## src/rtl/bcd_pkg.sv

```systemverilog
// Shared types and constants for the sequential binary-to-BCD converter.
package bcd_pkg;

   typedef enum logic {IDLE, SHIFT} state_t;

   localparam int BCD_DIGIT_W = 4;

   function automatic int cnt_w(input int width);
      return (width > 1) ? $clog2(width) : 1;
   endfunction

endpackage

```

## src/rtl/bin_to_bcd_seq_if.sv

```systemverilog
// Request/result bundle between a register source and the BCD converter.
interface bin_to_bcd_seq_if #(
   parameter int WIDTH  = 16,
   parameter int DIGITS = 5
);
   import bcd_pkg::*;

   logic                          start;
   logic [WIDTH-1:0]              bin;
   logic                          busy;
   logic                          done;
   logic [BCD_DIGIT_W*DIGITS-1:0] bcd;

   modport master (
      output start, bin,
      input  busy, done, bcd
   );

   modport slave (
      input  start, bin,
      output busy, done, bcd
   );

endinterface

```

## src/rtl/bcd_add3_cell.sv

```systemverilog
// Double-dabble digit correction: add 3 when the digit is 5 or more.
module bcd_add3_cell
   import bcd_pkg::*;
(
   input  logic [BCD_DIGIT_W-1:0] din,
   output logic [BCD_DIGIT_W-1:0] dout
);

   assign dout = (din >= 4'd5) ? din + 4'd3 : din;

endmodule

```

## src/rtl/bin_to_bcd_seq.sv

```systemverilog
// Shift-add-3 binary to BCD converter, one input bit per clock.
module bin_to_bcd_seq
   import bcd_pkg::*;
#(
   parameter int WIDTH  = 16,
   parameter int DIGITS = 5
) (
   input logic             clock,
   input logic             resetn,
   bin_to_bcd_seq_if.slave bus
);

   localparam int SW = BCD_DIGIT_W * DIGITS;
   localparam int CW = cnt_w(WIDTH);
   localparam logic [CW-1:0] LAST = CW'(WIDTH - 1);

   state_t              state;
   logic [CW-1:0]       cnt;
   logic [WIDTH-1:0]    sh;
   logic [SW-1:0]       scr;
   logic [SW-1:0]       corr;
   logic [SW+WIDTH-1:0] cat;

   for (genvar g = 0; g < DIGITS; g++) begin : g_cell
      bcd_add3_cell u_cell (
         .din  (scr[g*BCD_DIGIT_W +: BCD_DIGIT_W]),
         .dout (corr[g*BCD_DIGIT_W +: BCD_DIGIT_W])
      );
   end

   // corrected digits and the binary operand shift as one word
   assign cat = {corr, sh} << 1;

   always_ff @(posedge clock or negedge resetn) begin
      if (!resetn) begin
         state    <= IDLE;
         cnt      <= '0;
         sh       <= '0;
         scr      <= '0;
         bus.busy <= 1'b0;
         bus.done <= 1'b0;
         bus.bcd  <= '0;
      end else begin
         bus.done <= 1'b0;
         unique case (state)
            IDLE: begin
               if (bus.start) begin
                  state    <= SHIFT;
                  sh       <= bus.bin;
                  scr      <= '0;
                  cnt      <= '0;
                  bus.busy <= 1'b1;
               end
            end
            SHIFT: begin
               scr <= cat[SW+WIDTH-1:WIDTH];
               sh  <= cat[WIDTH-1:0];
               cnt <= cnt + 1'b1;
               if (cnt == LAST) begin
                  state    <= IDLE;
                  bus.busy <= 1'b0;
                  bus.done <= 1'b1;
                  bus.bcd  <= cat[SW+WIDTH-1:WIDTH];
               end
            end
            default: state <= IDLE;
         endcase
      end
   end

endmodule

```

## src/flat_wrapper.sv

```systemverilog
// flat-port wrapper written by rule: the top's interface ports become plain ports
module bin_to_bcd_seq_flat import bcd_pkg::*;
#(
   parameter int WIDTH  = 16,
   parameter int DIGITS = 5
)
  (clock, resetn, bus_start, bus_bin, bus_busy, bus_done, bus_bcd);
  bin_to_bcd_seq_if #(.WIDTH(WIDTH), .DIGITS(DIGITS)) bus_i ();
  input logic clock;
  input logic resetn;
  input wire logic [$bits(bus_i.start)-1:0] bus_start;
  input wire logic [$bits(bus_i.bin)-1:0] bus_bin;
  output wire logic [$bits(bus_i.busy)-1:0] bus_busy;
  output wire logic [$bits(bus_i.done)-1:0] bus_done;
  output wire logic [$bits(bus_i.bcd)-1:0] bus_bcd;
  assign bus_i.start = bus_start;
  assign bus_i.bin = bus_bin;
  assign bus_busy = bus_i.busy;
  assign bus_done = bus_i.done;
  assign bus_bcd = bus_i.bcd;
  bin_to_bcd_seq #(.WIDTH(WIDTH), .DIGITS(DIGITS)) u_core (.clock(clock), .resetn(resetn), .bus(bus_i));
endmodule
```

## config.mk

```make
export PLATFORM = ihp-sg13g2
export DESIGN_NAME = bin_to_bcd_seq_flat
export DESIGN_NICKNAME = d
export VERILOG_FILES = /design/src/rtl/bcd_pkg.sv /design/src/rtl/bin_to_bcd_seq_if.sv /design/src/rtl/bcd_add3_cell.sv /design/src/rtl/bin_to_bcd_seq.sv /design/src/flat_wrapper.sv
export SDC_FILE = /design/constraint.sdc
export NUM_CORES = 1
export LEC_CHECK = 0
export ABC_AREA = 1
export BUFFER_PORTS_ARGS = -buffer_cell sg13g2_buf_2
export CAP_MARGIN = 20
export CORE_MARGIN = 35
export CORE_UTILIZATION = 55
export DETAILED_ROUTE_END_ITERATION = 6
export PLACE_DENSITY_LB_ADDON = 0.2
export SLEW_MARGIN = 10
export SYNTH_ARGS = -nofsm -noshare
export SYNTH_HDL_FRONTEND = slang
export SYNTH_HIERARCHICAL = 1
export SYNTH_SLANG_ARGS = --single-unit
```

## constraint.sdc

```tcl
create_clock -name clock -period 2.35 [get_ports clock]
set_input_delay 0.47 -clock clock [delete_from_list [all_inputs] [get_ports clock]]
set_output_delay 0.47 -clock clock [all_outputs]
set_load 0.02 [all_outputs]
```

==> out/qor.yml, run 1 <==
status: "complete, but fails checks"
violations: "fanout limit"
htree_levels: 4
clk_latency_ps: 330
io_buffer_count: 40
finalCritPeriodShare_pct: 56.5
setup_violations: 0
fin_tns_setup_ps: 0
path_common_cell: "buf_1"
fin_total_pwr_mw: 4.38
finalHoldViolations: 0
viasPerCell: 5.53
wirelength_mm: 9.39
antenna_found_initial: 0
avgSynthCellArea_um2: 15.6
critical_path_depth: 8
overflow: 0
maxCapViolCount: 0
grt_max_degree: 17
cts_buffers: 17
nNetsFinal: 445
stdcell_count: 425
cp_slowest_stage_delay_ps: 220
cts.sinks: 63
drc: 0
fillCellCount: 491
most-common-layout-cells: "nand2_1 (124), dfrbpq_1 (63), nand3_1 (41), buf_2 (40)"
crit_fanout: 7
crit_type: "reg2reg"
initial_core_util_pct: 58.4
cts_tree: "built"
fin_util_pct: 66.8
post-cts-setup-buffers: 0
wl_per_cell_um: 22.1
track_usage_pct: 4.63
grt_pass1_vias: 2475
cts-root-to-sink-buffers: 2
register_area_um2: 3090
clock_skew_ps: 2.97
worst_slew_pin_slew_ps: 249
start_kind: "flop"
fp-row-count: 25
drt_iter0_markers: 97
power.density_nw_per_um2: 695
finalMaxSlewViolations: 0
worst_r2r_path_depth: 8
fmax_ghz: 0.754
taps: 0
hold_depth: 2
drive_gt1_share_pct: 20.5
endpoint_kind: "flop"
vias: 2349
cts_resized: 0
areaGrowthSynthToFinish_pct: 14.3
ir_worst_vdd_uv: 6000
dp_cells: 407
synth_cells: 353
synth_warnings: 9
hold_class: "reg2reg"
grt_setup_unrepaired: "no"
hold_slack_ps: 286
post-route-min-period_ps: 1330
synth_fp_nets: 372
final_common_cell: "nand2_1"
dr.pass1.iters: 4
required_ps: 2560
place_congestion: 0.496
crit_arrival_ps: 1540
n_antenna_cell: 0
slowest_stage: "dfrbpq_1"
fp.dieArea_um2: 28900
core_area_um2: 9430
drtAntennaViolNets: 0
multiInputGateArea_um2: 1970
drv_fanout: 1
die_h_um: 170
cts-root-buf: "buf_4"
max-slew-margin-rel_pct: 90.1
fp.dieW_um: 170
io_pins: 41
hpwlAfterDp_mm: 7.34
crit_chain: "nand2_2, nor2_1, nand3_1, buf_1, buf_1, buf_1, nand2_1, nand2_1"
cp_num_buf_inv: 3
hold_buffers: 0
crit_family: "buffers and inverters"
p_leak_nw: 229
post_synth_instance_area_um2: 5510
grt_pass1_wl_mm: 15.1
clk_pin_slew_worst_paths_ps: 30
[layout make-up]
| class | count | area share (%) |
|---|---|---|
| clock buffer | 17 | 6.22 |
| sequential | 63 | 49.0 |
| clock inverter | 1 | 0.0864 |
| timing repair buffer | 70 | 9.22 |
| inverter | 41 | 4.18 |
| multi-input combinational | 233 | 31.3 |
[power by group]
part,switching (mW),internal (mW)
clock,0.278,0.513
sequential,0.211,2.13
combinational,0.753,0.488
[tightest hold or removal path, cell delays in order, from the launching register on]
cell and delay, ps:
dfrbpq_1 170, nand2_1 40, nand2_1 40
[metrics by stage]
| step | worst slack (ps) | instance area [um^2] |
|---|---|---|
| 6_report | 1020 | 6300 |
| 5_1_grt | 869 | 6300 |
| 4_1_cts | 1000 | 6300 |
| 3_5_place_dp | 1030 | 5900 |
| 3_3_place_gp | 1040 | 5900 |
| 2_1_floorplan | 1360 | 5510 |
[worst paths after layout]
kind	from	end	slack (ps)
max in group asynchronous	resetn	u_core/bus.bcd[7]	1430
worst min register to register	u_core/bus.bcd[12]	u_core/bus.bcd[12]	290
worst min-delay path	u_core/bus.bcd[12]	u_core/bus.bcd[12]	290
worst max register to register	u_core/cnt[0]	u_core/bus.bcd[8]	1020
worst max-delay path	u_core/cnt[0]	u_core/bus.bcd[8]	1020
min in group asynchronous	resetn	u_core/sh[2]	380
[routing by layer]
metal | wire length (um) | track usage, %
Metal4 | 170 | 0
Metal5 | 0 | 0
Metal2 | 4930 | 11.1
Metal3 | 4290 | 7.79
[state kept, by name, summed over array words and instances (netlist names)]
register         flops
u_core/bus.bcd      20
u_core/scr          20
u_core/sh           16
u_core/cnt           4
u_core/bus.busy      1
u_core/bus.done      1
u_core/state         1
(Power assumes the default switching activity.)
==> run 2, diff against run 1 <==
--- a/config.mk
+++ b/config.mk
@@ -9,7 +9,7 @@
 export BUFFER_PORTS_ARGS = -buffer_cell sg13g2_buf_2
 export CAP_MARGIN = 20
 export CORE_MARGIN = 35
-export CORE_UTILIZATION = 55
+export CORE_UTILIZATION = 52
 export DETAILED_ROUTE_END_ITERATION = 6
 export PLACE_DENSITY_LB_ADDON = 0.2
 export SLEW_MARGIN = 10
==> constraint.sdc (replaced) <==
create_clock -name clock -period 1.1 [get_ports clock]
set_input_delay 0.22 -clock clock [delete_from_list [all_inputs] [get_ports clock]]
set_output_delay 0.22 -clock clock [all_outputs]
set_load 0.02 [all_outputs]
==> out/qor.yml, run 2 (synthesis results as in run 1) <==
status: "complete, but fails checks"
violations: "fanout limit"
fin_ws_ps: 100  # -923 ps
hp-start: "bus_bin[10]"
areaGrowthSynthToFinish_pct: 16.4
fp.dieArea_um2: 29900  # +3.4%
worst_slew_pin_slew_ps: 239  # -9.40 ps
top_regs: "u_core/bus.bcd x20, u_core/scr x20, u_core/sh x16"
io_buffer_count: 40  # unchanged
maxCapViolCount: 0  # unchanged
hold_buffers: 0  # unchanged
drive_gt1_share_pct: 21.9  # +1.4 points
fp.dieW_um: 173  # +1.7%
initial_core_util_pct: 54.6  # -3.8 points
drtAntennaViolNets: 0  # unchanged
rr_startpoint: "u_core/state"
hpwlAfterDp_mm: 7.36  # +0.36%
overflow: 0  # unchanged
antenna_found_initial: 0  # unchanged
taps: 0  # unchanged
clk_pin_slew_worst_paths_ps: 30  # about the same
clk_latency_ps: 330  # about the same
hold_end: "u_core/sh[10]"
endpoint_kind: "flop"
finalCritPeriodShare_pct: 90.9  # +34 points
ir_worst_vdd_uv: 11900  # +99%
start_kind: "flop"
max-slew-margin-rel_pct: 90.5  # +0.37 points
hold_slack_ps: 73.1  # -213 ps
track_usage_pct: 4.37  # -0.26 points
drt_iter0_markers: 108  # +11%
grt_max_degree: 17  # unchanged
post-route-min-period_ps: 1000  # -327 ps
p_leak_nw: 273  # +19%
rr_endpoint: "u_core/bus.bcd[4]"
viasPerCell: 5.42  # -1.9%
hold_depth: 3  # +1
fin_total_pwr_mw: 9.40  # +110%
final_common_cell: "nand2_1"
finalMaxSlewViolations: 0  # unchanged
power.density_nw_per_um2: 1470  # +110%
core_area_um2: 10100  # +7.0%
cts_tree: "built"
io_pins: 41  # unchanged
crit_type: "reg2reg"
required_ps: 1310  # -1250 ps
htree_levels: 4  # unchanged
grt_pass1_wl_mm: 15.2  # +0.91%
dr.pass1.iters: 4  # unchanged
cts-root-buf: "buf_4"
fin_util_pct: 63.5  # -3.2 points
wirelength_mm: 9.38  # about the same
cts_buffers: 17  # unchanged
setup_violations: 0  # unchanged
most-common-layout-cells: "nand2_1 (124), dfrbpq_1 (63), buf_2 (45), nand3_1 (41), buf_1 (31)"
fin_tns_setup_ps: 0  # unchanged
post-cts-setup-buffers: 0  # unchanged
wl_per_cell_um: 21.6  # -2.2%
fp-row-count: 26  # +4.0%
register_area_um2: 3090  # unchanged
fillCellCount: 511  # +4.1%
drc: 0  # unchanged
multiInputGateArea_um2: 1970  # unchanged
drv_fanout: 1  # unchanged
finalHoldViolations: 0  # unchanged
place_congestion: 0.495  # -0.20%
hold_class: "in2reg"
fmax_ghz: 1.00  # +33%
vias: 2352  # +0.13%
grt_setup_unrepaired: "no"
die_h_um: 173  # +1.7%
crit_arrival_ps: 1210  # -330 ps
cts-root-to-sink-buffers: 2  # unchanged
dp_worst_setup_slack_ps: 49.5  # -977 ps
grt_pass1_vias: 2427  # -1.9%
nNetsFinal: 454  # +2.0%
cts.sinks: 63  # unchanged
cts_resized: 0  # unchanged
crit_fanout: 7  # unchanged
reg2reg_setup_slack_ps: 100  # -920 ps
n_antenna_cell: 0  # unchanged
worst_r2r_path_depth: 5  # -3
clock_skew_ps: 4.14  # +1.17 ps
run 2: changes by cell type in the layout (fill, tap and decap cells not counted), sizes merged:
cell,delta
buf,+9
run 2: area by class of cell:
class,count,share of cell area [%]
sequential,63,48.1
multi-input combinational,233,30.7
timing repair buffer,79,10.8
clock buffer,17,6.11
inverter,41,4.10
clock inverter,1,0.0849
run 2: critical path: stages, from the launching register on:
cell	delay, ps
dfrbpq_1	250
inv_2	80
nor3_2	230
buf_2	170
nand3_1	90
nand2_1	60
run 2: routing by layer:
| layer | wire, um | track usage (%) |
|---|---|---|
| Metal4 | 133 | 0 |
| Metal3 | 4140 | 7.13 |
| Metal5 | 0 | 0 |
| Metal2 | 5110 | 10.7 |
run 2: worst max-delay path by stage:
stage | cells after the start | to | startpoint | slack [ps]
2_1_floorplan | 5 | u_core/bus.bcd[12] | u_core/cnt[0] | 330
5_1_grt | 6 | u_core/sh[12] | u_core/state | 30
3_5_place_dp | 6 | u_core/bus.bcd[11] | u_core/cnt[0] | 50
3_3_place_gp | 6 | u_core/bus.bcd[15] | u_core/cnt[0] | 90
4_1_cts | 6 | u_core/bus.bcd[11] | u_core/cnt[0] | 30
6_report | 5 | u_core/bus.bcd[4] | u_core/state | 100
run 2: report_power, final:
group,internal [mW],total [mW],switching [mW]
clock,1.10,1.70,0.604
sequential,4.56,5.00,0.440
combinational,1.09,2.71,1.62
run 2: metrics by stage:
step / cell area, um^2 / std cells
final: 6410 / 434
after global routing: 6410 / 434
after CTS: 6400 / 433
after detailed placement: 6000 / 415
after global placement: 6000 / 415
after floorplan: 5510 / 353
==> run 3, diff against run 2 <==
--- a/config.mk
+++ b/config.mk
@@ -8,7 +8,6 @@
 export ABC_AREA = 1
 export BUFFER_PORTS_ARGS = -buffer_cell sg13g2_buf_2
 export CAP_MARGIN = 20
-export CORE_MARGIN = 35
 export CORE_UTILIZATION = 52
 export DETAILED_ROUTE_END_ITERATION = 6
 export PLACE_DENSITY_LB_ADDON = 0.2
==> out/qor.yml, run 3 (synthesis results as in run 1) <==
htree_levels: 4  # unchanged
reg2reg_setup_slack_ps: 120  # +20 ps
io_pins: 41  # unchanged
fp.dieArea_um2: 19000  # -36%
hold_class: "in2reg"
io_buffer_count: 40  # unchanged
drc: 0  # unchanged
dp_cells: 416  # +0.24%
grt_pass1_vias: 2573  # +6.0%
hold_depth: 3  # unchanged
wl_per_cell_um: 20.5  # -5.2%
track_usage_pct: 6.89  # +2.5 points
hold_end: "u_core/sh[10]"
hpwlAfterDp_mm: 6.89  # -6.4%
drv_fanout: 1  # unchanged
p_seq_share_pct: 52.8  # -0.4 points
cts-root-to-sink-buffers: 2  # unchanged
clock_power_share_pct: 18.0  # about the same
worst_slew_pin_slew_ps: 267  # +27.8 ps
status: "complete, but fails checks"
crit_fanout: 8  # +1
fmax_ghz: 1.02  # +1.6%
post-cts-setup-buffers: 0  # unchanged
hp-start: "bus_bin[10]"
clk_latency_ps: 330  # about the same
n_antenna_cell: 0  # unchanged
hold_buffers: 0  # unchanged
crit_family: "buffers and inverters"
place_congestion: 0.478  # -3.3%
drt_iter0_markers: 173  # +60%
intPower_mw: 6.78  # +0.54%
metal4_length_um: 105  # -21%
nNetsFinal: 454  # unchanged
clk_pin_slew_worst_paths_ps: 30  # about the same
fin_ws_ps: 116  # +16.0 ps
sw_frac_of_total_pct: 28.2  # -0.075 points
power.density_nw_per_um2: 1470  # about the same
max-slew-margin-rel_pct: 89.3  # -1.1 points
cts_buffers: 17  # unchanged
grt_setup_unrepaired: "no"
dr.pass1.iters: 4  # unchanged
antenna_found_initial: 0  # unchanged
initial_core_util_pct: 54.8  # +0.26 points
slowest_stage: "dfrbpq_1"
cp_num_buf_inv: 3  # +1
crit_chain: "buf_1, nor2_1, buf_2, buf_2, nand2_1, o21ai_1"
rr_endpoint: "u_core/scr[8]"
ir_worst_vdd_uv: 21100  # +76%
required_ps: 1300  # about the same
worst_r2r_path_depth: 6  # +1
cts_resized: 0  # unchanged
areaGrowthSynthToFinish_pct: 16.9
start_kind: "flop"
post-route-min-period_ps: 984  # -16.0 ps
cp_slowest_stage_delay_ps: 200  # -50 ps
crit_arrival_ps: 1180  # -30 ps
crit_type: "reg2reg"
power_switching_mw: 2.66  # +0.16%
finalHoldViolations: 0  # unchanged
p_comb_share_pct: 29.2  # +0.4 points
drive_gt1_share_pct: 22.4  # +0.46 points
cts_tree: "built"
metal3_length_mm: 3.85  # -7.0%
die_h_um: 138  # -20%
setup_violations: 0  # unchanged
grt_pass1_wl_mm: 15.0  # -1.6%
finalMaxSlewViolations: 0  # unchanged
overflow: 0  # unchanged
cts-root-buf: "buf_4"
viasPerCell: 5.50  # +1.6%
drtAntennaViolNets: 0  # unchanged
wirelength_mm: 8.89  # -5.2%
grt_max_degree: 17  # unchanged
path_common_cell: "buf_2"
postLayoutCellArea_um2: 6440  # +0.42%
wl_metal2_mm: 4.93  # -3.4%
cts.sinks: 63  # unchanged
dp_worst_setup_slack_ps: 90.6  # +41.1 ps
fp.dieW_um: 138  # -20%
final_common_cell: "nand2_1"
endpoint_kind: "flop"
rr_startpoint: "u_core/state"
most-common-layout-cells: "nand2_1 (124), dfrbpq_1 (63), buf_2 (46), nand3_1 (41), inv_1 (30)"
top_regs: "u_core/bus.bcd x20, u_core/scr x20, u_core/sh x16"
core_area_um2: 10000  # -0.47%
stdcell_count: 434  # unchanged
fp-row-count: 26  # unchanged
p_leak_nw: 263  # -3.8%
top_layer_used: "Metal4"
taps: 0  # unchanged
fin_util_pct: 64.1  # +0.57 points
fin_tns_setup_ps: 0  # unchanged
maxCapViolCount: 0  # unchanged
clock_skew_ps: 3.78  # -0.363 ps
dpl_cell_area_um2: 6040  # +0.63%
vias: 2389  # +1.6%
violations: "fanout limit"
finalCritPeriodShare_pct: 89.4  # -1.5 points
run 3: area by class of cell:
type / instances / area (um^2)
clock buffers: 17 / 392
clock inverters: 1 / 5.44
fillers: 533 / 3610
inverters: 41 / 263
multi-input cells: 233 / 1970
flip-flops and latches: 63 / 3090
repair buffers: 79 / 722
run 3: stage by stage:
stage               power (mW)  hold slack, ps
CTS                       9.53            63.5
finish                    9.44            72.1
floorplan                 6.96             268
global placement          7.69             275
global route              10.0            36.4
detailed placement        7.79             277
run 3: worst min-delay path, stage by stage:
cell     delay [ps]
buf_2            60
nand2_1          30
nand3_1          50
run 3: worst max-delay path by stage:
stage	startpoint	end	slack, ps	cells past startpoint
floorplan	u_core/cnt[0]	u_core/bus.bcd[12]	330	5
global placement	u_core/state	u_core/scr[8]	120	6
detailed placement	u_core/state	u_core/scr[4]	90	6
CTS	u_core/state	u_core/scr[4]	70	6
global route	u_core/state	u_core/scr[8]	20	6
finish	u_core/state	u_core/scr[8]	120	6
run 3: metal layers:
layer | vias up | GRT usage [%]
Metal1 | 1318 | -
Metal2 | 1048 | 17.5
Metal3 | 23 | 10.8
Metal4 | 0 | 0
Metal5 | - | 0
run 3: power groups by stage:
stage / clock network [mW] / logic [mW] / registers (mW)
after detailed placement: 0 / 2.77 / 5.02
after floorplan: 0 / 1.85 / 5.11
after global placement: 0 / 2.69 / 5.00
final: 1.70 / 2.76 / 4.98
after CTS: 1.73 / 2.80 / 4.99
after global routing: 1.83 / 3.13 / 5.07
